$ cat config.mk
export PLATFORM = asap7
export DESIGN_NAME = button_input_conditioner_flat
export DESIGN_NICKNAME = d
export VERILOG_FILES = /design/src/rtl/button_input_conditioner_if.sv /design/src/rtl/button_input_conditioner.sv /design/src/flat_wrapper.sv
export SDC_FILE = /design/constraint.sdc
export NUM_CORES = 1
export LEC_CHECK = 0
export BUFFER_PORTS_ARGS = -buffer_cell BUFx2_ASAP7_75t_R
export CORE_MARGIN = 0.75
export CORE_UTILIZATION = 50
export CORNER = BC
export CTS_CLUSTER_DIAMETER = 8
export DETAILED_ROUTE_END_ITERATION = 16
export GPL_TIMING_DRIVEN = 0
export PLACE_DENSITY = 0.69
export SYNTH_ARGS = -nofsm -noshare
export SYNTH_HDL_FRONTEND = slang
export SYNTH_SLANG_ARGS = --single-unit
export TNS_END_PERCENT = 1
$ cat constraint.sdc
# times in ps, capacitances in fF
create_clock -name clk_i -period 270 [get_ports clk_i]
set_input_delay 27 -clock clk_i [delete_from_list [all_inputs] [get_ports clk_i]]
set_output_delay 27 -clock clk_i [all_outputs]
set_load 3 [all_outputs]
$ cat src/rtl/button_input_conditioner_if.sv
// button_input_conditioner_if: raw, lit and new-request button buses between the pads, the conditioner and the controller
// Ports (signals):
//   raw_*      12 hall + 9 car-1 + 9 car-2 unsynchronised push-button lines, 1 = pressed
//   current_*  lit buttons fed back from the controller
//   new_*      registered one-cycle press pulses toward the controller
// Modports: master drives raw/current and observes new; slave is the conditioner.
interface button_input_conditioner_if;
   logic [11:0] raw_floor_button;
   logic [9:1]  raw_internal_button1;
   logic [9:1]  raw_internal_button2;
   logic [11:0] current_real_floor_button;
   logic [9:1]  current_internal_button1;
   logic [9:1]  current_internal_button2;
   logic [11:0] new_real_floor_button;
   logic [9:1]  new_internal_button1;
   logic [9:1]  new_internal_button2;
   modport master (
      output raw_floor_button, raw_internal_button1, raw_internal_button2,
      output current_real_floor_button, current_internal_button1, current_internal_button2,
      input  new_real_floor_button, new_internal_button1, new_internal_button2
   );
   modport slave (
      input  raw_floor_button, raw_internal_button1, raw_internal_button2,
      input  current_real_floor_button, current_internal_button1, current_internal_button2,
      output new_real_floor_button, new_internal_button1, new_internal_button2
   );
endinterface

$ cat src/rtl/button_input_conditioner.sv
// button_input_conditioner: synchronise, debounce and edge-detect 30 push-button lines into masked one-cycle request pulses
// Ports:
//   clk_i     rising-edge clock
//   reset_ni  asynchronous active-low reset
//   btn_if    slave side of button_input_conditioner_if (raw/current in, new out)
// Channels are packed as {car2[9:1], car1[9:1], hall[11:0]} = bits [29:21], [20:12], [11:0].
module button_input_conditioner #(
   parameter int DEBOUNCE_CLKS = 4,
   parameter int CNT_W = 16
) (
   input logic clk_i,
   input logic reset_ni,
   button_input_conditioner_if.slave btn_if
);
   localparam int N = 30;
   localparam logic [CNT_W-1:0] LIMIT = CNT_W'(DEBOUNCE_CLKS);
   typedef enum logic [1:0] {RELEASED, PRESS_WAIT, PRESSED, RELEASE_WAIT} state_e;
   if (DEBOUNCE_CLKS < 1 || DEBOUNCE_CLKS > 65535) begin : g_bad_debounce
      $error("DEBOUNCE_CLKS must lie in 1..65535");
   end
   if (CNT_W < 31 && (1 << CNT_W) <= DEBOUNCE_CLKS) begin : g_bad_cnt_w
      $error("CNT_W too narrow to hold DEBOUNCE_CLKS");
   end
   logic [N-1:0] raw, lit, s1_q, s2_q, fire, new_q;
   assign raw = {btn_if.raw_internal_button2, btn_if.raw_internal_button1, btn_if.raw_floor_button};
   assign lit = {btn_if.current_internal_button2, btn_if.current_internal_button1, btn_if.current_real_floor_button};
   assign btn_if.new_real_floor_button = new_q[11:0];
   assign btn_if.new_internal_button1  = new_q[20:12];
   assign btn_if.new_internal_button2  = new_q[29:21];
   // Lit state is sampled at the firing edge only; a masked press is consumed, not retried.
   always_ff @(posedge clk_i or negedge reset_ni)
      if (!reset_ni) begin
         s1_q  <= '0;
         s2_q  <= '0;
         new_q <= '0;
      end else begin
         s1_q  <= raw;
         s2_q  <= s1_q;
         new_q <= fire & ~lit;
      end
   for (genvar c = 0; c < N; c++) begin : g_ch
      state_e st_q, st_d;
      logic [CNT_W-1:0] cnt_q, cnt_d;
      logic fire_c;
      always_ff @(posedge clk_i or negedge reset_ni)
         if (!reset_ni) begin
            st_q  <= RELEASED;
            cnt_q <= '0;
         end else begin
            st_q  <= st_d;
            cnt_q <= cnt_d;
         end
      always_comb begin
         st_d   = st_q;
         cnt_d  = cnt_q;
         fire_c = 1'b0;
         case (st_q)
            RELEASED: begin
               st_d  = s2_q[c] ? PRESS_WAIT : RELEASED;
               cnt_d = s2_q[c] ? CNT_W'(1) : '0;
            end
            PRESS_WAIT:
               if (!s2_q[c]) begin
                  st_d  = RELEASED;
                  cnt_d = '0;
               end else if (cnt_q == LIMIT) begin
                  st_d   = PRESSED;
                  cnt_d  = '0;
                  fire_c = 1'b1;
               end else cnt_d = cnt_q + 1'b1;
            PRESSED:
               if (!s2_q[c]) begin
                  st_d  = RELEASE_WAIT;
                  cnt_d = CNT_W'(1);
               end
            RELEASE_WAIT:
               if (s2_q[c]) begin
                  st_d  = PRESSED;
                  cnt_d = '0;
               end else if (cnt_q == LIMIT) begin
                  st_d  = RELEASED;
                  cnt_d = '0;
               end else cnt_d = cnt_q + 1'b1;
            default: begin
               st_d  = RELEASED;
               cnt_d = '0;
            end
         endcase
      end
      assign fire[c] = fire_c;
   end
endmodule

$ cat src/flat_wrapper.sv
// flat-port wrapper written by rule: the top's interface ports become plain ports
module button_input_conditioner_flat 
#(
   parameter int DEBOUNCE_CLKS = 4,
   parameter int CNT_W = 16
)
  (clk_i, reset_ni, btn_if_raw_floor_button, btn_if_raw_internal_button1, btn_if_raw_internal_button2, btn_if_current_real_floor_button, btn_if_current_internal_button1, btn_if_current_internal_button2, btn_if_new_real_floor_button, btn_if_new_internal_button1, btn_if_new_internal_button2);
  button_input_conditioner_if btn_if_i ();
  input logic clk_i;
  input logic reset_ni;
  input wire logic [$bits(btn_if_i.raw_floor_button)-1:0] btn_if_raw_floor_button;
  input wire logic [$bits(btn_if_i.raw_internal_button1)-1:0] btn_if_raw_internal_button1;
  input wire logic [$bits(btn_if_i.raw_internal_button2)-1:0] btn_if_raw_internal_button2;
  input wire logic [$bits(btn_if_i.current_real_floor_button)-1:0] btn_if_current_real_floor_button;
  input wire logic [$bits(btn_if_i.current_internal_button1)-1:0] btn_if_current_internal_button1;
  input wire logic [$bits(btn_if_i.current_internal_button2)-1:0] btn_if_current_internal_button2;
  output wire logic [$bits(btn_if_i.new_real_floor_button)-1:0] btn_if_new_real_floor_button;
  output wire logic [$bits(btn_if_i.new_internal_button1)-1:0] btn_if_new_internal_button1;
  output wire logic [$bits(btn_if_i.new_internal_button2)-1:0] btn_if_new_internal_button2;
  assign btn_if_i.raw_floor_button = btn_if_raw_floor_button;
  assign btn_if_i.raw_internal_button1 = btn_if_raw_internal_button1;
  assign btn_if_i.raw_internal_button2 = btn_if_raw_internal_button2;
  assign btn_if_i.current_real_floor_button = btn_if_current_real_floor_button;
  assign btn_if_i.current_internal_button1 = btn_if_current_internal_button1;
  assign btn_if_i.current_internal_button2 = btn_if_current_internal_button2;
  assign btn_if_new_real_floor_button = btn_if_i.new_real_floor_button;
  assign btn_if_new_internal_button1 = btn_if_i.new_internal_button1;
  assign btn_if_new_internal_button2 = btn_if_i.new_internal_button2;
  button_input_conditioner #(.DEBOUNCE_CLKS(DEBOUNCE_CLKS), .CNT_W(CNT_W)) u_core (.clk_i(clk_i), .reset_ni(reset_ni), .btn_if(btn_if_i));
endmodule
======== Yosys cells after proc, flatten, opt, wreduce, memory -nomap -nowiden ========
Cells that the tools add are included.
W data, S select, Z words.
cells by class
  $add $sub $neg .......................... 30
  multiply operators ...................... 0
  divide/modulo/power cells ............... 0
  magnitude comparators ................... 0
  equality and inequality tests ........... 210
  shift-type cells ........................ 0
  muxes and demuxes ....................... 480
  bitwise logic cells ..................... 2
  reduce and logical (&&, ||, !) cells .... 60
operators by type and width
  operator                 count
  $mux W16                 120
  $pmux W16 S4             30
  $add A16 B1 Y16 const B  30
  $eq A16 B3 Y1 const B    30
  $mux W2                  150
  $pmux W2 S4              30
  $mux W1                  150
  $eq A2 B2 Y1 const B     60
  $ne A3 B1 Y1 const B     30
  $ne A3 B3 Y1 const B     30
  $reduce_and A3 Y1        30
  $eq A2 B1 Y1 const B     30
  $logic_not A2 Y1         30
  $ne A2 B2 Y1 const B     30
  $and A30 B30 Y30         1
  $not A30 Y30             1
word-level totals
  register bits ........................... 630
  bits in latches ......................... 0
  RAM bits ................................ 0
  memory bits (read-only) ................. 0
  bits of input ports ..................... 62
  output and inout port bits .............. 30
  word-level logic and storage cells ...... 845
  memories ................................ 0

======== Depth between registers and ports, before layout ========
Gate-level depths: netlist of run 1.
  depth in word-level cells ............... 5
  gate-level depth with buffers ........... 7
  mapped depth without buffers ............ 5

======== Worst setup path after synthesis of run 1 ========
OpenSTA, ideal clock, no wires.
  kind .................................... register to register
  from .................................... reg u_core.g_ch[23].cnt_q[0]
  to ...................................... reg u_core.g_ch[23].cnt_q[10]
  data arrival time ....................... 204.4 ps
  setup slack ............................. 51.0 ps
  stages on the path, launching flop included .. 7
  path buffers ............................ 1
  clock period less this slack ............ 219.0 ps
  path through ............................ DFFASRHQNx1 -> OR4x1 -> AO21x1 -> BUFx2 -> OR5x1 -> XOR2x2 -> AND2x2
between the ends
  longest elaborated chain between the ends .. 4
  elaborated cells between the ends (all ways) .. 6
  those cells by class .................... 1 x add/sub; 1 x eq/ne; 4 x mux
RTL lines
  element                                                  RTL line                                                        source
  from (decl)                                              button_input_conditioner.sv:43                                  logic [CNT_W-1:0] cnt_q, cnt_d;
  from (signal assigned)                                   button_input_conditioner.sv:51                                  cnt_q <= cnt_d;
  $add A16 B1 Y16 / $eq A16 B3 Y1 (equally long branches)  -
  $mux W16 (*)                                             button_input_conditioner.sv:66, button_input_conditioner.sv:80
  $mux W16 (on tied branches)                              button_input_conditioner.sv:77, button_input_conditioner.sv:63
  $pmux W16 S4 (*)                                         button_input_conditioner.sv:57                                  case (st_q)
Every way passes the cells marked *; elsewhere a longest branch is shown, timed or not.
A chain may end at the register's enable or synchronous reset.

==> key figures, run 1 <==
Critical path
  – WS Path Type: in2async
  – Worst R2R Start: u_core.g_ch[23].cnt_q[0]$_DFFE_PN0P_
  – Levels on crit path: 9
  – Critical Path RT: approximately 360 ps
  – Bufs and invs on worst path: 9
  – Critical-path cell list: BUFx2, BUFx2, BUFx2, BUFx2, BUFx2, BUFx8, BUFx16f, BUFx16f, BUFx16f
  – Worst setup SP type: input port
  – CP dominant cell by count: BUFx2
  – R2R setup slack: roughly 34 ps
  – Worst R2R Path Depth: 6
  – Last element of the critical path: u_core.g_ch[25].cnt_q[15]$_DFFE_PN0P_
  – Slowest library cell on the worst path: BUFx16f
  – CP startpoint: reset_ni
  – Top delay family on crit path: buffers and inverters
  – Critical path peak fanout: ~110
  – FF-to-FF End: u_core.g_ch[23].cnt_q[10]$_DFFE_PN0P_
  – CP arrival: roughly 380 ps
  – CP endpoint kind: async pin
  – Crit-path max cell delay: 38 ps

STA
  – Final worst setup slack: -15.3 ps
  – Slew HR: 0.122
  – RSZ-0062 raised after global routing: no
  – Hold Violations, Final: 0
  – Hold Worst Slack: ~7 ps
  – Clock period minus worst slack: about 290 ps
  – Max Clock Skew: just over 9 ps
  – Slew Viols, Final: 0
  – Worst Max-Slew Pin Slew: 281 ps
  – Max Freq: approximately 3500 MHz
  – Final Setup Violations: 57
  – Fin crit share: 1.06

Layout
  – Synth-to-Final Area Change: 19.1%
  – Antenna cells: 0
  – Final Util: 0.599
  – Proportion of layout cells with a drive suffix above 1: 0.274
  – Number of nets in the layout: 4078

Die
  – Core ar.: ~920 um2
  – Die Area: about 1000 um2
  – I/O pin cnt: between 90 and 100
  – Number of core rows: approximately 110
  – Die span in x: ~32 um
  – DIE HEIGHT: 31.9 um
  – Initial core utilization: 0.503

Detailed routing
  – DRC Markers: 0
  – M3 WL: 3770 um
  – Vias/cell: around 7.0
  – Routed len/inst: approximately 1.7 um
  – WL M4: 447 um
  – Initial DRC Count: a little over 800
  – Wl on M2: roughly 3000 um
  – Post-Route WL: 7350 um
  – Antenna Nets Post-Route: 0
  – Pre-antenna DRT Iters: 4
  – Vias after detailed routing: slightly above 30000

Clocking
  – Clock Sinks: 630
  – # resized after CTS: 0
  – CTS buffer count: between 40 and 50
  – CTS tree: done
  – Clock transition at path regs: approximately 16 ps
  – Clk Latency, worst-skew pair: between 70 and 80 ps
  – Max Root-Sink Buffers: 3
  – Postcts setup bufs: 0
  – Clock Tree Root: BUFx8
  – H-tree depth: 2

Yosys
  – Synth Warn #: 1
  – Synthesized area: 462 um2
  – Syn_area_per_cell: between 0.15 and 0.2 um2
  – Cell count after synthesis: 2944
  – Post-synthesis sequential area ratio: 0.517
  – Synthesis-stage register bit count: between 600 and 700
  – Cell variety after synth: 37

Global route
  – First-pass GRT wire length: roughly 13000 um
  – Vias in the first global route: 28300
  – Largest net degree at the start of global routing: approximately 120
  – GRT overflow: 0
  – GRT Resource Usage Total: 0.0882

Min path
  – Worst Hold Class: in2reg

Power and ir drop
  – P_leak: ~0.26 uW
  – Worst vdd ir: about 6200 uV
  – Power Density: 15900 nW/um2

Placement
  – Placer Congestion: 0.542
  – DP Wirelength: 4850 um
  – Number of port buffers: between 90 and 100

Run status
  – Failing checks: setup timing
  – Status: complete, but fails checks

Job
  – Max cap viols: 0
power by group:
group	internal [uW]	switching, uW	leakage [uW]
Combinational	1070	1290	0.173
Sequential	2690	424	0.0652
Clock	1790	1490	0.0190
Total	5560	3210	0.257
worst min-delay path by stage:
stage                                              start                             endpoint  slack (ps)  cells after the start
global placement          btn_if_raw_internal_button1[5]            u_core.s1_q[17]$_DFF_PN0_          28                      1
detailed placement            btn_if_raw_floor_button[4]             u_core.s1_q[4]$_DFF_PN0_          28                      1
global route                  btn_if_raw_floor_button[6]             u_core.s1_q[6]$_DFF_PN0_           4                      6
floorplan                                       reset_ni  u_core.g_ch[0].cnt_q[0]$_DFFE_PN0P_          10                      0
finish              btn_if_current_real_floor_button[10]           u_core.new_q[10]$_DFF_PN0_           7                      7
CTS                  btn_if_current_real_floor_button[9]            u_core.new_q[9]$_DFF_PN0_         0.5                      7
per-layer routing:
| metal | vias up | global-route usage | part of all wire |
|---|---|---|---|
| M1 | 11800 | - | - |
| M2 | 17400 | 0.219 | 0.40 |
| M3 | 1052 | 0.184 | 0.51 |
| M4 | 136 | 0.0140 | 0.061 |
| M5 | 0 | 0.0153 | 0.021 |
| M6 | 0 | 0 | 0 |
| M7 | - | 0 | 0 |
through the flow:
stage / TNS (ps) / instances / total power, uW / area [um2] / worst slack [ps]
final: -522 / 4332 / 8770 / 550 / -15.3
after global routing: 0 / 4332 / 9100 / 550 / 3.89
after CTS: 0 / 4331 / 8830 / 550 / 17.5
after detailed placement: 0 / 3951 / 5440 / 506 / 41.4
after global placement: -349120 / 3945 / 5450 / 504 / -621
after floorplan: 0 / 3573 / 5100 / 489 / 51.0
worst min-delay path: stages:
cell,delay [ps]
BUFx2,10
BUFx2,11
BUFx2,11
OR3x1,10
BUFx2,12
NOR2x1,5
BUFx2,12
cell usage after synthesis, drive strengths merged:
cell type	n	area, um2
AO32	3	0.350
OAI21	156	18.2
OA21	44	4.49
OR2	79	6.91
DFFASRHQN	630	239
NAND2	241	21.1
OR3	202	17.7
AOI221	6	1.22
AND3	308	27.0
XOR2	98	15.7
OR4	131	13.4
OA211	69	8.05
AOI211	8	1.40
OR5	55	6.42
NAND3	6	0.962
AO22	3	0.394
AOI21	32	3.73
AO21	77	6.75
BUF	112	8.54
AO31	18	4.20
AND4	82	8.37
AO211	4	0.933
AND5	51	6.12
OAI22	4	0.583
XNOR2	56	9.00
NOR2	85	7.44
NOR3	6	0.962
INV	230	10.1
AND2	147	12.9
TIEHI	1	0.0437
cells in the final DEF, fill, tap and decap left out, types with 82 or more instances in the layout:
cell type / count
XOR2x2: 98
BUFx2: 479
NAND2x1: 241
AND4x1: 82
AND2x2: 147
OR4x1: 131
TIEHIx1: 630
DFFASRHQNx1: 630
INVx1: 230
NOR2x1: 85
AND3x1: 307
OAI21x1: 156
OR3x1: 201
sequential cells by signal, summed over array words and instances, names as in the netlist:
name / flops
u_core.g_ch.st_q: 60
u_core.new_q: 30
u_core.s1_q: 30
u_core.g_ch.cnt_q: 480
u_core.s2_q: 30
layout make-up:
class                           count  area [um2]
Tie cell                          630        27.6
Clock buffer                       55        16.2
Clock inverter                     28        5.93
Tap cell                          281        8.19
Timing Repair Buffer              395        30.5
Inverter                          230        10.1
Multi-Input combinational cell   1971         204
Buffer                            112        8.54
Fill cell                        4778         368
Sequential cell                   630         239
kinds of logic after synthesis:
| group | synth area share |
|---|---|
| xor+xnor | 0.0535 |
| simple gates | 0.280 |
| compound gates | 0.109 |
| buf+inv | 0.0403 |
| other cells | 0.0000948 |
| flops | 0.517 |
what timing repair did:
action	4_1_cts	5_1_grt
hold buffers	297	2
endpoints found under the setup margin	0	105
endpoints found under the hold margin	150	43
(Power assumes the default switching activity.)
==> run 2, diff against run 1 <==
- ABC_AREA: not set -> 1
==> key figures, run 2 <==
Yosys
  – Synth Warn #: 1 (unchanged)
  – Compound-gate portion of the synthesized area: 0.140 (+0.0313)
  – Area leader, netlist: DFFASRHQNx1
  – Largest family of logic cells by synthesized area: simple AND/OR/NAND/NOR gates
  – Adder-cell area share of the yosys netlist: 0 (unchanged)
  – Largest cells by area after synthesis: DFFASRHQNx1 45%, NAND2x1 7.8%, NOR2x1 7.1%
  – Synthesis-stage register bit count: 630 (unchanged)
  – Simple-gate portion of the synthesized area: 0.323 (+0.0429)
  – Syn_area_per_cell: 0.141 um2 (-10%)
  – Cell count after synthesis: 3749 (+27%)
  – Cell variety after synth: 49 (+32%)
  – Commonest cells in the netlist: 630 x DFFASRHQNx1, 522 x INVx1, 471 x NAND2x1
  – Ys flop type: DFFASRHQNx1
  – FFs w/ async S/R, synth: 1.00 (unchanged)
  – Synthesized area: 529 um2 (+15%)
  – Post-synthesis sequential area ratio: 0.451 (-0.0661)
  – Yosys top cell area share: 0.451 (-0.0661)
  – Most common cell in the netlist: DFFASRHQNx1
  – Xor/xnor share of the synthesized area: 0.0274 (-0.0262)

Layout
  – # fillers: 5583 (+17%)
  – Most flops, register: u_core.g_ch.cnt_q
  – Design area: 619 um2 (+13%)
  – Regs by FF count: u_core.g_ch.cnt_q: 480 flops, u_core.g_ch.st_q: 60 flops
  – Antenna cells: 0 (unchanged)
  – Final Util: 0.588 (-0.0111)
  – Synth-to-Final Area Change: 17.0%
  – Number of nets in the layout: 4893 (+20%)
  – Area of the multi-input gates: 259 um2 (+27%)
  – Proportion of layout cells with a drive suffix above 1: 0.221 (-0.0525)
  – Commonest cells after routing, fill and taps aside: 630 x DFFASRHQNx1, 630 x TIEHIx1, 522 x INVx1, 471 x NAND2x1, 428 x NOR2x1
  – Storage cell area: 239 um2 (unchanged)
  – Max reg flops: 480 (unchanged)

Detailed routing
  – DRC Markers: 0 (unchanged)
  – Vias/cell: 6.60 (-6.1%)
  – Post-Route WL: 8180 um (+11%)
  – Initial DRC Count: 763 (-6.6%)
  – Vias after detailed routing: 34100 (+12%)
  – Routed len/inst: 1.58 um (-6.7%)
  – Antenna Nets Post-Route: 0 (unchanged)
  – Pre-antenna DRT Iters: 4 (unchanged)

Power and ir drop
  – Clock network power share: 0.364 (-0.011)
  – Internal: 5480 uW (-1.4%)
  – Sequential power share: 0.335 (-0.020)
  – Logic pwr share: 0.301 (+0.031)
  – Worst vdd ir: 13700 uV (+120%)
  – P_sw: 3660 uW (+14%)
  – Sw Share: 0.400 (+0.0343)
  – P_leak: 0.296 uW (+15%)
  – Power Density: 14800 nW/um2 (-7.4%)

Clocking
  – Clock Tree Root: BUFx8
  – CTS buffer count: 48 (+4.3%)
  – H-tree depth: 2 (unchanged)
  – Clk Latency, worst-skew pair: 80 ps (+2 ps)
  – Clock Sinks: 630 (unchanged)
  – CTS tree: done
  – Max Root-Sink Buffers: 3 (unchanged)
  – Clock transition at path regs: 15 ps (about the same)

STA
  – Hold Violations, Final: 0 (unchanged)
  – Clock period minus worst slack: 318 ps (+32.7 ps)
  – RSZ-0062 raised after global routing: no
  – Final worst setup slack: -48.0 ps (-32.7 ps)
  – Max Freq: 3140 MHz (-10%)
  – Fin crit share: 1.18 (+0.121)
  – Max Clock Skew: 9.30 ps (+0.142 ps)
  – Slew Viols, Final: 0 (unchanged)
  – Worst Max-Slew Pin Slew: 303 ps (+22.4 ps)
  – Slew HR: 0.0521 (-0.0701)
  – Final Setup Violations: 72 (+26%)

Critical path
  – Worst setup SP type: input port
  – CP arrival: 414 ps (+37 ps)
  – Critical path peak fanout: 92 (-13%)
  – CP endpoint kind: async pin
  – WS Path Type: in2async
  – Critical Path RT: 366 ps (+4 ps)

Die
  – Number of core rows: 120 (+7.1%)
  – I/O pin cnt: 92 (unchanged)
  – DIE HEIGHT: 34.0 um (+6.7%)
  – Core ar.: 1050 um2 (+15%)
  – Die Area: 1160 um2 (+14%)
  – Initial core utilization: 0.502 (-0.000552)
  – Die span in x: 34.0 um (+6.7%)

Global route
  – GRT Resource Usage Total: 0.0863 (-0.00184)
  – First-pass GRT wire length: 14100 um (+12%)
  – Largest net degree at the start of global routing: 120 (-3.2%)
  – Vias in the first global route: 32200 (+14%)
  – GRT overflow: 0 (unchanged)

Job
  – Max cap viols: 0 (unchanged)

Placement
  – DP Wirelength: 5730 um (+18%)
  – Placer Congestion: 0.532 (-1.7%)
  – Post-Place Cell Area: 574 um2 (+13%)
  – Number of port buffers: 91 (unchanged)

Run status
  – Failing checks: setup timing
  – Status: complete, but fails checks

Min path
  – Worst Hold Class: in2async
[run 2: changes by cell type after synthesis, sizes merged, moves of 67 or more]
cell | previous run | this run
AND3 | 308 | 212
INV | 230 | 563
NAND2 | 241 | 522
NOR2 | 85 | 462
OAI21 | 156 | 223
OR3 | 202 | 23
[run 2: path summary, 6_finish.rpt]
kind,to,startpoint,slack (ps),cells past startpoint
setup / recovery,u_core.g_ch[5].cnt_q[15]$_DFFE_PN0P_,reset_ni,-48,9
hold / removal,u_core.g_ch[3].cnt_q[5]$_DFFE_PN0P_,reset_ni,6,6
setup reg to reg,u_core.g_ch[3].cnt_q[15]$_DFFE_PN0P_,u_core.s2_q[3]$_DFF_PN0_,54,9
hold reg to reg,u_core.s2_q[25]$_DFF_PN0_,u_core.s1_q[25]$_DFF_PN0_,25,1
max in group clk_i,u_core.g_ch[3].cnt_q[15]$_DFFE_PN0P_,u_core.s2_q[3]$_DFF_PN0_,54,9
min in group clk_i,u_core.new_q[25]$_DFF_PN0_,btn_if_current_internal_button2[4],7,6
[run 2: worst max-delay path, cell delays in order]
cell	delay (ps)
BUFx2	10
BUFx2	12
BUFx2	12
BUFx2	12
BUFx2	12
BUFx8	25
BUFx16f	30
BUFx16f	34
BUFx16f	38
[run 2: logic make-up after synthesis]
group,count (synthesis)
AOI/OAI and AO/OA,639
xor gates and xnor gates,90
buffers and inverters,622
DFF,630
other,1
and+or+nand+nor,1767
[run 2: area by class of cell]
cell class | instances | share of cell area
Tap cell | 301 | 0.0142
Tie cell | 630 | 0.0445
Multi-Input combinational cell | 2496 | 0.419
Clock buffer | 56 | 0.0260
Buffer | 59 | 0.00866
Sequential cell | 630 | 0.386
Inverter | 563 | 0.0412
Clock inverter | 31 | 0.0109
Timing Repair Buffer | 403 | 0.0502
[run 2: layer usage]
layer	wire length (um)	vias up	track usage
M5	151	0	0.0125
M2	3420	19200	0.215
M3	4130	1025	0.179
M6	0	0	0
M4	482	130	0.0154
M1	-	13800	-
M7	0	-	0
[run 2: through the flow]
stage / hold slack, ps / worst slack (ps) / cells / TNS, ps / power [uW]
final: 5.60 / -48.0 / 5169 / -2626 / 9140
after global routing: 2.63 / 4.26 / 5169 / 0 / 9500
after CTS: 0.148 / 14.1 / 5167 / 0 / 9210
after detailed placement: 28.1 / 36.4 / 4776 / 0 / 5770
after global placement: 28.0 / -690 / 4770 / -359005 / 5770
after floorplan: 10.1 / 69.6 / 4378 / 0 / 5420
[run 2: power by group through the flow]
stage / Clock [uW] / Sequential (uW) / Combinational (uW)
finish: 3330 / 3060 / 2760
global route: 3490 / 3090 / 2910
global placement: 0 / 3140 / 2630
floorplan: 0 / 3070 / 2350
detailed placement: 0 / 3110 / 2660
CTS: 3380 / 3060 / 2770
[run 2: timing repair]
action / CTS / global route
resized for setup: 0 / 0
endpoints found under the hold margin: 192 / 67
hold buffers: 304 / 3
setup buffers: 0 / 0
setup endpoints to repair: 0 / 170
==> run 3, diff against run 2 <==
- ABC_AREA: 1 -> not set
- clock period: 270 -> 350 ps (I/O delays scaled with it)
==> key figures, run 3 (synthesis gave the netlist of run 1 again) <==
Run status
  – Status: complete, no violations

STA
  – Final worst setup slack: 110 ps (+158 ps)
  – Worst Max-Slew Pin Slew: 315 ps (+11.4 ps)
  – Fin Setup TNS: 0 ps (+2626 ps)
  – RSZ-0062 raised after global routing: no
  – Clock period minus worst slack: between 200 and 250 ps
  – Hold Violations, Final: 0 (unchanged)
  – Fin crit share: 0.686
  – Final Setup Violations: 0 (-100%)
  – Max Freq: 4160 MHz
  – Max Clock Skew: 9.62 ps (+0.321 ps)
  – Slew Viols, Final: 0 (unchanged)
  – Slew HR: 0.0164 (-0.0357)

Critical path
  – CP endpoint kind: async pin
  – Bufs and invs on worst path: 7 (-2)
  – Slowest library cell on the worst path: BUFx16f
  – Top delay family on crit path: buffers and inverters
  – Critical Path RT: 442 ps (+75 ps)
  – Crit-path max cell delay: 37 ps (about the same)
  – Worst setup SP type: input port
  – CP arrival: 332 ps (-82 ps)
  – Critical path peak fanout: 106 (+15%)
  – WS Path Type: in2async
  – Critical-path cell list: BUFx2, BUFx2, BUFx2, BUFx8, BUFx16f, BUFx16f, BUFx16f

Clocking
  – Hold buffer count at cts: 257 (-15%)
  – Clock Tree Root: BUFx8
  – CTS buffer count: 46 (-4.2%)
  – H-tree depth: 2 (unchanged)
  – Postcts setup bufs: 0 (unchanged)
  – Clock transition at path regs: 12 ps (-3 ps)
  – # resized after CTS: 0 (unchanged)
  – Max Root-Sink Buffers: 3 (unchanged)
  – Clk Latency, worst-skew pair: 78 ps (-2 ps)
  – Clock Sinks: 630 (unchanged)
  – CTS tree: done

Die
  – I/O pin cnt: 92 (unchanged)
  – Core ar.: 918 um2 (-13%)
  – Die span in x: 31.9 um (-6.3%)
  – Number of core rows: 112 (-6.7%)
  – Die Area: 1020 um2 (-12%)
  – DIE HEIGHT: 31.9 um (-6.3%)
  – Initial core utilization: 0.503 (+0.000552)

Layout
  – Antenna cells: 0 (unchanged)
  – Synth-to-Final Area Change: 18.5%
  – Regs by FF count: u_core.g_ch.cnt_q: 480 flops, u_core.g_ch.st_q: 60 flops
  – Proportion of layout cells with a drive suffix above 1: 0.266 (+0.0450)
  – Most flops, register: u_core.g_ch.cnt_q
  – Number of nets in the layout: 4037 (-17%)
  – Max reg flops: 480 (unchanged)
  – Commonest cells after routing, fill and taps aside: 630 x DFFASRHQNx1, 630 x TIEHIx1, 438 x BUFx2, 307 x AND3x1, 241 x NAND2x1
  – Final Util: 0.596 (+0.00787)

Global route
  – Largest net degree at the start of global routing: 124 (+3.3%)
  – GRT Resource Usage Total: 0.0876 (+0.00123)
  – Vias in the first global route: 28100 (-13%)
  – First-pass GRT wire length: 12500 um (-11%)
  – GRT overflow: 0 (unchanged)

Placement
  – Number of port buffers: 91 (unchanged)
  – Placer Congestion: 0.542 (+1.8%)
  – DP Wirelength: 4850 um (-15%)
  – Pre-CTS setup slack: 121 ps (+85.0 ps)

Power and ir drop
  – Worst vdd ir: 4920 uV (-64%)
  – P_leak: 0.255 uW (-14%)
  – Power Density: 12400 nW/um2 (-16%)

Detailed routing
  – Vias after detailed routing: 30400 (-11%)
  – Antenna Nets Post-Route: 0 (unchanged)
  – Initial DRC Count: 781 (+2.4%)
  – Routed len/inst: 1.70 um (+7.7%)
  – Vias/cell: 7.09 (+7.5%)
  – Post-Route WL: 7310 um (-11%)
  – Pre-antenna DRT Iters: 4 (unchanged)
  – DRC Markers: 0 (unchanged)

Job
  – Max cap viols: 0 (unchanged)

Min path
  – Worst Hold Class: in2reg
-- run 3: cell count changes in the layout (fill, tap and decap cells not counted), sizes merged, moves of 67 or more --
cell / before / now
NAND2: 522 / 241
OAI21: 223 / 156
INV: 579 / 244
NOR2: 462 / 85
AND3: 212 / 308
OR3: 23 / 202
-- run 3: metrics by stage --
| step | area [um2] | instances | hold WS (ps) | power, uW |
|---|---|---|---|---|
| final | 547 | 4291 | 7.20 | 6760 |
| after global routing | 547 | 4291 | 2.19 | 7010 |
| after CTS | 547 | 4291 | 0.0624 | 6800 |
| after detailed placement | 506 | 3951 | 31.3 | 4200 |
| after global placement | 504 | 3945 | 30.9 | 4200 |
| after floorplan | 489 | 3573 | 18.1 | 3940 |
-- run 3: layer usage --
| layer | part of all wire | GRT usage | vias up | wire, um |
|---|---|---|---|---|
| M7 | 0 | 0 | - | 0 |
| M6 | 0 | 0 | 0 | 0 |
| M5 | 0.022 | 0.0158 | 0 | 162 |
| M4 | 0.062 | 0.0141 | 144 | 451 |
| M3 | 0.51 | 0.181 | 1078 | 3730 |
| M2 | 0.41 | 0.218 | 17400 | 2970 |
| M1 | - | - | 11800 | - |
-- run 3: area by class of cell --
type | count | area [um2]
repair buffers | 354 | 27.5
clock inverters | 28 | 5.93
multi-input cells | 1971 | 204
flip-flops and latches | 630 | 239
inverters | 230 | 10.1
tie cells | 630 | 27.6
fillers | 4801 | 371
well taps | 281 | 8.19
clock buffers | 55 | 16.2
plain buffers | 112 | 8.54
-- run 3: final timing paths --
check / slack [ps] / startpoint / cells past startpoint / end
worst max register to register: 113 / u_core.g_ch[23].cnt_q[0]$_DFFE_PN0P_ / 6 / u_core.g_ch[23].cnt_q[10]$_DFFE_PN0P_
worst min register to register: 27 / u_core.s1_q[13]$_DFF_PN0_ / 1 / u_core.s2_q[13]$_DFF_PN0_
worst max-delay path: 110 / reset_ni / 7 / u_core.g_ch[23].cnt_q[14]$_DFFE_PN0P_
max in group clk_i: 113 / u_core.g_ch[23].cnt_q[0]$_DFFE_PN0P_ / 6 / u_core.g_ch[23].cnt_q[10]$_DFFE_PN0P_
worst min-delay path: 7 / btn_if_current_real_floor_button[4] / 6 / u_core.new_q[4]$_DFF_PN0_
min in group asynchronous: 10 / reset_ni / 5 / u_core.g_ch[9].cnt_q[4]$_DFFE_PN0P_
-- run 3: worst reg2reg max path, stage by stage (launching register included) --
cell and delay (ps):
DFFASRHQNx1 58, OR4x1 32, AO21x1 18, BUFx2 25, OR5x1 45, XOR2x2 28
AND2x2 14
-- run 3: report_power, final --
group / internal, uW / switching [uW]
logic: 823 / 996
registers: 2080 / 327
clock network: 1380 / 1150
total: 4280 / 2480
